`src/rtl/fifo_pkg.sv`:
```
// Shared async-FIFO helpers: pointer-width default and gray/binary conversion.
// Functions work at a fixed maximum width; callers zero-extend narrower pointers.
package fifo_pkg;

    localparam int C_PTR_W     = 4;
    localparam int C_MAX_PTR_W = 32;

    // Zero bits above the real width do not disturb either conversion.
    function automatic logic [C_MAX_PTR_W-1:0] bin2gray(input logic [C_MAX_PTR_W-1:0] b);
        return b ^ (b >> 1);
    endfunction

    function automatic logic [C_MAX_PTR_W-1:0] gray2bin(input logic [C_MAX_PTR_W-1:0] g);
        logic [C_MAX_PTR_W-1:0] b;
        b[C_MAX_PTR_W-1] = g[C_MAX_PTR_W-1];
        for (int i = C_MAX_PTR_W - 2; i >= 0; i--) begin
            b[i] = b[i+1] ^ g[i];
        end
        return b;
    endfunction

endpackage

```
`src/rtl/wptr_handler.sv`:
```
// Write-side pointer/flag stage of the async FIFO: binary/gray write pointer,
// full, almost-full, write-side level and sticky overflow.
module wptr_handler
    import fifo_pkg::*;
#(
    parameter int P_PTR_W    = C_PTR_W,
    parameter int P_AFULL_TH = 6
) (
    input  logic               wclk,
    input  logic               wrst,
    input  logic               i_w_en,
    input  logic [P_PTR_W-1:0] i_g_rptr_sync,
    input  logic               i_ovf_clr,
    output logic               o_wr_ok,
    output logic [P_PTR_W-1:0] o_b_wptr,
    output logic [P_PTR_W-1:0] o_g_wptr,
    output logic               o_full,
    output logic               o_afull,
    output logic [P_PTR_W-1:0] o_wlevel,
    output logic               o_ovf
);

    localparam int W = P_PTR_W;
    localparam logic [W-1:0] C_TH = W'(P_AFULL_TH);

    logic [W-1:0]           b_nxt;
    logic [W-1:0]           g_nxt;
    logic [W-1:0]           b_rsync;
    logic [W-1:0]           level_nxt;
    logic [W-1:0]           rptr_full_cmp;
    logic [C_MAX_PTR_W-1:0] g_nxt_wide;
    logic [C_MAX_PTR_W-1:0] b_rsync_wide;
    logic                   full_nxt;
    logic                   afull_nxt;

    assign o_wr_ok = i_w_en & ~o_full;

    always_comb begin
        b_nxt         = o_b_wptr + {{(W-1){1'b0}}, o_wr_ok};
        g_nxt_wide    = bin2gray({{(C_MAX_PTR_W-W){1'b0}}, b_nxt});
        g_nxt         = g_nxt_wide[W-1:0];
        b_rsync_wide  = gray2bin({{(C_MAX_PTR_W-W){1'b0}}, i_g_rptr_sync});
        b_rsync       = b_rsync_wide[W-1:0];
        // Full when the write pointer is exactly one lap ahead of the read pointer.
        rptr_full_cmp = {~i_g_rptr_sync[W-1:W-2], i_g_rptr_sync[W-3:0]};
        full_nxt      = (g_nxt == rptr_full_cmp);
        level_nxt     = b_nxt - b_rsync;
        afull_nxt     = (level_nxt >= C_TH);
    end

    always_ff @(posedge wclk) begin
        if (wrst) begin
            o_b_wptr <= '0;
            o_g_wptr <= '0;
            o_full   <= 1'b0;
            o_afull  <= 1'b0;
            o_wlevel <= '0;
            o_ovf    <= 1'b0;
        end else begin
            o_b_wptr <= b_nxt;
            o_g_wptr <= g_nxt;
            o_full   <= full_nxt;
            o_afull  <= afull_nxt;
            o_wlevel <= level_nxt;
            // A blocked write in the same cycle as a clear keeps the flag set.
            if (i_w_en && o_full) begin
                o_ovf <= 1'b1;
            end else if (i_ovf_clr) begin
                o_ovf <= 1'b0;
            end
        end
    end

endmodule

```
`config.mk`:
```
export PLATFORM = asap7
export DESIGN_NAME = wptr_handler
export DESIGN_NICKNAME = d
export VERILOG_FILES = /design/src/rtl/fifo_pkg.sv /design/src/rtl/wptr_handler.sv
export SDC_FILE = /design/constraint.sdc
export NUM_CORES = 1
export LEC_CHECK = 0
export ABC_AREA = 0
export BUFFER_PORTS_ARGS = -buffer_cell BUFx2_ASAP7_75t_R
export CORE_MARGIN = 3
export CORE_UTILIZATION = 52
export CORNER = TC
export DETAILED_ROUTE_END_ITERATION = 7
export GPL_TIMING_DRIVEN = 0
export PLACE_DENSITY = 0.79
export SYNTH_ARGS = -nofsm -noshare
export SYNTH_HDL_FRONTEND = slang
export SYNTH_SLANG_ARGS = --single-unit
```
`constraint.sdc`:
```
# times in ps, capacitances in fF
create_clock -name wclk -period 360 [get_ports wclk]
set_input_delay 54 -clock wclk [delete_from_list [all_inputs] [get_ports wclk]]
set_output_delay 54 -clock wclk [all_outputs]
set_load 2 [all_outputs]
```
# After elaboration in Yosys (flattened, before gate mapping)
# Cells that the tools add are included.
[totals]
in_bits = 8
word_cells = 21
output_inout_bits = 16
reg_bits = 15
[op_classes]
n_reduce_logical = 2
addsub = 2
n_bitwise = 7
eq_ne = 1
order_cmp = 1
muxes = 2
[op_table]
columns = ["operator", "n"]
rows = [
  ["$add 4x1->4", 1],
  ["$eq 4x4->1", 1],
  ["$ge 4x3->1 const B", 1],
  ["$sub 4x4->4", 1],
  ["$xor 4x3->4", 1],
  ["$xor 1x1->1", 3],
  ["$mux 1", 2],
  ["$not 2->2", 1],
  ["$reduce_bool 2->1", 1],
  ["$and 1x1->1", 1],
  ["$logic_and 1x1->1", 1],
  ["$not 1->1", 1],
]

# Depth between registers and ports, before layout
# Gate-level depths: netlist of run 1.
[logic_depth]
ltp_word = 5
mapped_depth = 10
depth_no_buf = 10

# Least setup slack after synthesis of run 1
# OpenSTA, ideal clock, no wires.
[synth_path]
kind = "input to register"
start = "input i_g_rptr_sync[3]"
end = "register o_afull"
t_arrival_ps = 323.6
required_ps = 338.5
stages = 10
slack_ps = 14.9
cell_sequence = "XOR2x2 XNOR2x2 XNOR2x2 INVx1 NAND2x1 FAx1 XOR2x2 XNOR2x2 OR2x2 AOI21x1"
[synth_via]
elab_chain_cells = 5
[synth_rtl]
columns = ["element", "line", "text"]
rows = [
  ["start: declaration", "wptr_handler.sv:12", "input logic [P_PTR_W-1:0] i_g_rptr_sync,"],
  ["$xor 1x1->1 (3 in series)", "fifo_pkg.sv:17", "b[i] = b[i+1] ^ g[i];"],
  ["$sub 4x4->4 *", "wptr_handler.sv:47", "level_nxt = b_nxt - b_rsync;"],
  ["$ge 4x3->1 *", "wptr_handler.sv:48", "afull_nxt = (level_nxt >= C_TH);"],
  ["end signal: assignment", "wptr_handler.sv:63", "o_afull <= afull_nxt;"],
  ["end: declaration", "wptr_handler.sv:18", "output logic o_afull,"],
]
# Every way passes the cells marked *; elsewhere a longest branch is shown, timed or not.
# A chain may end at the register's enable or synchronous reset.

# Final worst setup path of run 1
# Same ends and word-level chain as after synthesis.

==> run metrics, run 1 <==
1st-iter DRT viols=16; M3 Wirelength=102 um; Rel. slew slack=0.816; area of the die=118 sq um; Area Growth Syn to Fin=23.6%; clk buf depth=2; Worst-Margin Slew=59.0 ps; GRT Util Overall=0.0258; reg2reg end=o_afull$_SDFF_PP0_; Final Max Slew Viols=0; Power Dens Cells=8450 nW/um^2; final hold violations=0; mean routed wirelength per cell=1.47 um; FP Rows=17; n_diodes=0; Required @ worst endpoint=388 ps; reg2reg start=o_full$_SDFF_PP0_; Reg clk slew, reported paths=24 ps; end point of the critical path=o_afull$_SDFF_PP0_; routed wire length=230 um; count leader, synth=INVx1; Yosys reg bits=14; cells after synthesis=96; Die Wd=10.9 um; largest net degree at the start of global routing=11; prevailing post-synth register cell=DFFHQNx1; Yosys warnings=1; vias per cell=5.00; final antenna-violating net count=0; synth cell count leaders=INVx1, DFFHQNx1, XNOR2x2; DR WL M4=30 um; number of buffers created by CTS=3; r2r worst-path depth=9; main area contributors after synthesis=DFFHQNx1, XNOR2x2, NOR2x1; status=complete, no violations; crit share post-route=0.903; Netlist cell types=26; Port Buf Inserts=23; RSZ-0062 raised after global routing=false; Initial Util=0.555; Post CTS Setup Buffer Count=0; worst setup path startpoint=i_g_rptr_sync[3]; hold buffers post-CTS=0; Layout Utilization=0.685; CP Max Fanout=5; Hold WC Path Type=in -> reg; # setup viols final=0; core region area=22.1 sq um; wire length on M2=78 um; IR drop worst, VDD=2570 uV; Post-CTS Resized=0; total grt overflow=0; Ports=24; flop2flop setup slack=43 ps; drt drc=0; crit end category=flop; Synthesized Nets=105; Crit Path Class=in -> reg; clock sinks=14; Placer Congestion=0.465; Max-Cap Viols=0; DR pass1 iterations=2; H-tree lvl count=1; Setup TNS=0 ps; Syn Area/Cell=0.127 sq um; Arr. time, crit path=353 ps; DIE HEIGHT=10.9 um; dpl hpwl=206 um; hold_ws=39.2 ps; # nets final=133; Synth area leader=DFFHQNx1; Synth top area share=0.334; Clock Latency Late Sink=41 ps; synthesized area=12.2 sq um; CP startpoint kind=input port; CTS tree=done; Root Driver=BUFx2; fmax=3080 MHz; Vias=780; FILL cells=135; Pleak=12.3 nW; Synth async-reset ratio=0; min Tclk post-route=325 ps; placed cells=153; first-pass GRT wire length=384 um; post-synthesis sequential area ratio=0.334; vias in the first global route=856; clock skew=2.54 ps; non-filler cells, final=156; share of layout cells above drive strength 1=0.492
per-stage QoR:
stage	cell area [sq um]	power (mW)	setup WS, ps
floorplan	12.2	0.0972	14.9
global placement	14.9	0.108	-14.6
detailed placement	14.9	0.108	-14.6
CTS	15.1	0.129	35.1
global route	15.1	0.133	29.1
finish	15.1	0.128	34.9
cell families after synthesis:
logic type	after synthesis	synth area share
AOI/OAI and AO/OA	13	0.130
xor gates and xnor gates	16	0.212
adders and majority gates	1	0.0167
buffers and inverters	24	0.0989
DFF	14	0.334
and+or+nand+nor	28	0.209
worst min-delay path by stage:
stage | start | endpoint | slack, ps | depth (start not counted)
4_1_cts | wrst | o_full$_SDFF_PP0_ | 39 | 3
2_1_floorplan | wrst | o_full$_SDFF_PP0_ | 67 | 2
6_report | wrst | o_full$_SDFF_PP0_ | 39 | 3
3_5_place_dp | o_b_wptr[3]$_SDFF_PP0_ | o_g_wptr[2]$_SDFF_PP0_ | 77 | 2
5_1_grt | wrst | o_full$_SDFF_PP0_ | 38 | 3
3_3_place_gp | o_b_wptr[3]$_SDFF_PP0_ | o_g_wptr[2]$_SDFF_PP0_ | 76 | 2
sequential cells by signal, indices dropped and copies added (netlist names):
register	flops
o_b_wptr	4
o_ovf	1
o_afull	1
o_g_wptr	3
o_full	1
o_wlevel	4
cells in the final DEF (no fill, tap or decap), types with 2 or more instances in the layout:
master and n:
OR3x1 3, AO21x1 2, OA21x2 3, AND2x2 5
INVx1 19, OR2x2 3, NAND2x1 2, DFFHQNx1 14
XOR2x2 3, BUFx2 28, AOI21x1 3, INVx2 2
AO221x1 2, NOR2x1 10, XNOR2x2 11, XNOR2x1 2
report_power, final:
group,internal (mW),total [mW],switching [mW]
clock,0.00865,0.0223,0.0137
combinational,0.0257,0.0492,0.0235
sequential,0.0537,0.0561,0.00245
total,0.0881,0.128,0.0396
critical path, stage by stage:
cell and delay, ps:
BUFx2 18, XOR2x2 41, XNOR2x2 43, XNOR2x2 30, INVx1 10, NAND2x1 20
FAx1 25, XOR2x2 39, XNOR2x2 37, OR2x2 25, AOI21x1 11
metal layers:
layer | share of wire | GRT usage | vias to the layer above
M7 | 0 | 0 | -
M6 | 0 | 0 | 0
M5 | 0.078 | 0.0140 | 0
M4 | 0.13 | 0.0208 | 19
M3 | 0.44 | 0.0483 | 41
M2 | 0.34 | 0.0441 | 380
M1 | - | - | 340
cell type report:
class,count,area (sq um),area share
sequential,14,4.08,0.270
buffer,2,0.146,0.00964
timing repair buffer,23,1.68,0.111
clock buffer,3,0.219,0.0145
tap,34,0.991,0.0656
inverter,22,1.06,0.0704
multi-input combinational,58,6.94,0.459
No activity file was read; power rests on OpenSTA's default activity.
==> run 2, diff against run 1 <==
--- a/config.mk
+++ b/config.mk
@@ -7,12 +7,13 @@
 export LEC_CHECK = 0
 export ABC_AREA = 0
 export BUFFER_PORTS_ARGS = -buffer_cell BUFx2_ASAP7_75t_R
-export CORE_MARGIN = 3
+export CORE_MARGIN = 1
 export CORE_UTILIZATION = 52
 export CORNER = TC
 export DETAILED_ROUTE_END_ITERATION = 7
 export GPL_TIMING_DRIVEN = 0
 export PLACE_DENSITY = 0.79
+export SKIP_LAST_GASP = 1
 export SYNTH_ARGS = -nofsm -noshare
 export SYNTH_HDL_FRONTEND = slang
 export SYNTH_SLANG_ARGS = --single-unit
==> run 2 against run 1 <==
Net effect: global-route usage rose by 2.9 points; core utilization rose by 0.53 points; routed wire length fell by 17%; count of clock-buffer cells in the layout rose by 1; critical path type unchanged; largest cell class unchanged; highest routed layer unchanged.
==> run metrics, run 2 (synthesized netlist as in run 1, its figures left out) <==
crit share post-route=0.904; Clk network pwr share=0.216; vias per cell=5.18; DR pass1 iterations=2; n_diodes=0; number of buffers created by CTS=3; Ports=24; RSZ-0062 raised after global routing=false; # setup viols final=0; clock sinks=14; routed wire length=190 um; Area Growth Syn to Fin=24.5%; Initial Util=0.555; Clock Latency Late Sink=43 ps; total grt overflow=0; Design Power=134 uW; Crit Path Class=in -> reg; most frequent cells in the layout=BUFx2, INVx1, DFFHQNx1; FP Rows=17; drt drc=0; Die Wd=6.85 um; sw frac=0.306; min Tclk post-route=326 ps; Root Driver=BUFx2; Required @ worst endpoint=389 ps; cell area after layout=15.2 sq um; clk buf depth=2; Port Buf Inserts=23; Hold Crit Depth=3; commonest non-fill, non-tap cell in the layout=BUFx2; Max-Cap Viols=0; IR drop worst, VDD=3060 uV; Placer Congestion=0.473; dpl hpwl=165 um; M3 Wirelength=91 um; highest metal used=M5; DR WL M4=15 um; final antenna-violating net count=0; Arr. time, crit path=355 ps; wire length on M2=73 um; Sequential Power Share=0.419; Worst-Margin Slew=57.1 ps; status=complete, no violations; final hold violations=0; Net Sw Power=41.0 uW; CP Max Fanout=5; hold buffers post-CTS=0; fmax=3070 MHz; r2r worst-path depth=9; DIE HEIGHT=6.85 um; CP startpoint kind=input port; vias in the first global route=848; crit end category=flop; Hold WC Path Type=in -> reg; P_int=93.0 uW; Rel. slew slack=0.821; H-tree lvl count=1; Power Dens Cells=8790 nW/um^2; Pleak=12.4 nW; Post-CTS Resized=0; Reg clk slew, reported paths=26 ps; largest registers=o_b_wptr: 4 flops, o_wlevel: 4 flops, o_g_wptr: 3 flops; share of layout cells above drive strength 1=0.496; largest net degree at the start of global routing=11; Vias=813; first-pass GRT wire length=339 um; Post CTS Setup Buffer Count=0; GRT Util Overall=0.0552; # nets final=133; area of the die=46.9 sq um; Final Max Slew Viols=0; mean routed wirelength per cell=1.21 um; CTS tree=done; core region area=22.1 sq um; combinational group share of total power=0.365; dpl cell area=14.9 sq um; 1st-iter DRT viols=18; clock skew=3.21 ps
## run 2: metrics by stage
step                instances  hold slack (ps)   util  setup TNS [ps]  setup WS [ps]
CTS                       157             37.0  0.691               0           33.4
floorplan                  96             66.7      -               0           14.9
finish                    157             37.4  0.691               0           34.5
global route              157             37.8  0.691               0           25.8
global placement          153             76.4  0.675           -14.9          -14.9
detailed placement        153             76.6  0.675           -17.2          -17.2
## run 2: critical path, stage by stage
cell     delay, ps
BUFx2           18
XOR2x2          42
XNOR2x2         43
XNOR2x2         30
INVx1           10
NAND2x1         20
FAx1            25
XOR2x2          38
XNOR2x2         37
OR2x2           24
AOI21x1         11
## run 2: per-layer routing
metal  global-route usage  vias up
M1                      -      340
M2                  0.113      407
M3                  0.107       50
M4                 0.0249       16
M5                 0.0254        0
M6                      0        0
M7                      0        -
## run 2: path summary, 6_finish.rpt
kind,startpoint,to,slack [ps]
worst max-delay path,i_g_rptr_sync[3],o_afull$_SDFF_PP0_,34
worst min register to register,o_b_wptr[3]$_SDFF_PP0_,o_g_wptr[2]$_SDFF_PP0_,76
worst max register to register,o_full$_SDFF_PP0_,o_afull$_SDFF_PP0_,40
worst min-delay path,wrst,o_full$_SDFF_PP0_,37
## run 2: power by group through the flow
stage,Sequential [mW],Combinational [mW],Clock (mW)
floorplan,0.0579,0.0393,0
global placement,0.0580,0.0488,0
detailed placement,0.0582,0.0494,0
CTS,0.0562,0.0494,0.0294
global route,0.0565,0.0514,0.0309
finish,0.0562,0.0489,0.0289
## run 2: area by class of cell
cell class                      count  area [sq um]
Clock buffer                        4         0.335
Multi-Input combinational cell     58          6.94
Tap cell                           34         0.991
Fill cell                         133          6.82
Buffer                              2         0.146
Sequential cell                    14          4.08
Inverter                           22          1.06
Timing Repair Buffer               23          1.68
==> run 3, diff against run 2 <==
--- a/config.mk
+++ b/config.mk
@@ -7,7 +7,7 @@
 export LEC_CHECK = 0
 export ABC_AREA = 0
 export BUFFER_PORTS_ARGS = -buffer_cell BUFx2_ASAP7_75t_R
-export CORE_MARGIN = 1
+export CORE_MARGIN = 0.5
 export CORE_UTILIZATION = 52
 export CORNER = TC
 export DETAILED_ROUTE_END_ITERATION = 7
==> run 3 against run 2 <==
Net effect: combinational power about the same; clock power is essentially flat; worst hold slack worse by 0.92 ps; die area decreased by 27%; cell count stayed put; first-iteration DRC count fell by 83%.
==> run metrics, run 3 (synthesized netlist as in run 1, its figures left out) <==
status=complete, no violations; Setup TNS=0 ps; drt drc=0; Final Max Slew Viols=0; clock sinks=14; dpl cell area=14.9 sq um; CP Max Fanout=5; Hold Startpoint=wrst; GRT Util Overall=0.0699; Clock Latency Late Sink=43 ps; final setup margin=35.6 ps; core region area=22.1 sq um; Arr. time, crit path=354 ps; Ports=24; Placer Congestion=0.482; fmax=3080 MHz; flop2flop setup slack=41 ps; share of layout cells above drive strength 1=0.496; CTS tree=done; WHS Endpoint=o_full$_SDFF_PP0_; CP startpoint kind=input port; final hold violations=0; Root Driver=BUFx2; Layout Utilization=0.691; min Tclk post-route=324 ps; hold buffers post-CTS=0; Required @ worst endpoint=390 ps; Rel. slew slack=0.814; Area Growth Syn to Fin=24.5%; Placement Setup Slack=-15.5 ps; vias per cell=5.08; n_diodes=0; Hold Crit Depth=3; H-tree lvl count=1; FILL cells=127; cell area after layout=15.2 sq um; routed wire length=170 um; dpl hpwl=143 um; total grt overflow=0; most frequent cells in the layout=BUFx2, INVx1, DFFHQNx1; clk buf depth=2; crit share post-route=0.901; crit end category=flop; Die Wd=5.85 um; vias in the first global route=810; commonest non-fill, non-tap cell in the layout=BUFx2; Power Dens Cells=8800 nW/um^2; first-pass GRT wire length=301 um; FP Rows=17; DR pass1 iterations=4; Crit Path Class=in -> reg; Initial Util=0.555; area of the multi-input gates=6.94 sq um; area of the die=34.2 sq um; DIE HEIGHT=5.85 um; Reg clk slew, reported paths=27 ps; number of buffers created by CTS=3; Post CTS Setup Buffer Count=0; Vias=797; largest net degree at the start of global routing=11; r2r worst-path depth=9; # setup viols final=0; Port Buf Inserts=23; IR drop worst, VDD=3270 uV; Post-CTS Resized=0; final antenna-violating net count=0; clock skew=2.76 ps; largest registers=o_b_wptr: 4 flops, o_wlevel: 4 flops, o_g_wptr: 3 flops; reg2reg start=o_full$_SDFF_PP0_; Max-Cap Viols=0; Pleak=12.4 nW; reg2reg end=o_afull$_SDFF_PP0_; Reg area=4.08 sq um; Worst-Margin Slew=59.5 ps; RSZ-0062 raised after global routing=false; mean routed wirelength per cell=1.08 um; Hold WC Path Type=in -> reg; # nets final=133; 1st-iter DRT viols=3
-- run 3: cell counts in the layout (fill, tap and decap cells not counted) --
Identical to the previous run, type by type.
-- run 3: worst max-delay path by stage --
stage	slack [ps]	endpoint	startpoint
final	36	o_afull$_SDFF_PP0_	i_g_rptr_sync[3]
after global routing	26	o_afull$_SDFF_PP0_	o_full$_SDFF_PP0_
after global placement	-15	o_afull$_SDFF_PP0_	i_g_rptr_sync[3]
after floorplan	15	o_afull$_SDFF_PP0_	i_g_rptr_sync[3]
after CTS	36	o_afull$_SDFF_PP0_	i_g_rptr_sync[3]
after detailed placement	-16	o_afull$_SDFF_PP0_	i_g_rptr_sync[3]
-- run 3: critical path: stages --
cell     delay [ps]
BUFx2            18
XOR2x2           41
XNOR2x2          43
XNOR2x2          30
INVx1            11
NAND2x1          20
FAx1             25
XOR2x2           38
XNOR2x2          37
OR2x2            25
AOI21x1          11
-- run 3: metal layers --
layer	track usage	vias up	wire length, um
M1	-	341	-
M2	0.145	396	64
M3	0.131	44	80
M4	0.0297	16	15
M5	0.0408	0	9
M6	0	0	0
M7	0	-	0
-- run 3: metrics by stage --
step	power, mW	hold WS (ps)	std cells
4_1_cts	0.135	36.7	157
2_1_floorplan	0.0972	66.7	96
3_5_place_dp	0.107	77.0	153
6_report	0.134	36.5	157
5_1_grt	0.139	35.9	157
3_3_place_gp	0.107	76.4	153
-- run 3: layout make-up --
cell class,instances,area share
repair buffers,23,0.110
plain buffers,2,0.00957
well taps,34,0.0651
clock buffers,4,0.0220
multi-input cells,58,0.456
inverters,22,0.0699
flip-flops and latches,14,0.268
-- run 3: power by group --
| part | internal (mW) | switching, mW | total (mW) | leakage [nW] |
|---|---|---|---|---|
| Combinational | 0.0257 | 0.0230 | 0.0487 | 8.96 |
| Clock | 0.0136 | 0.0156 | 0.0292 | 0.341 |
| Sequential | 0.0537 | 0.00250 | 0.0562 | 3.14 |
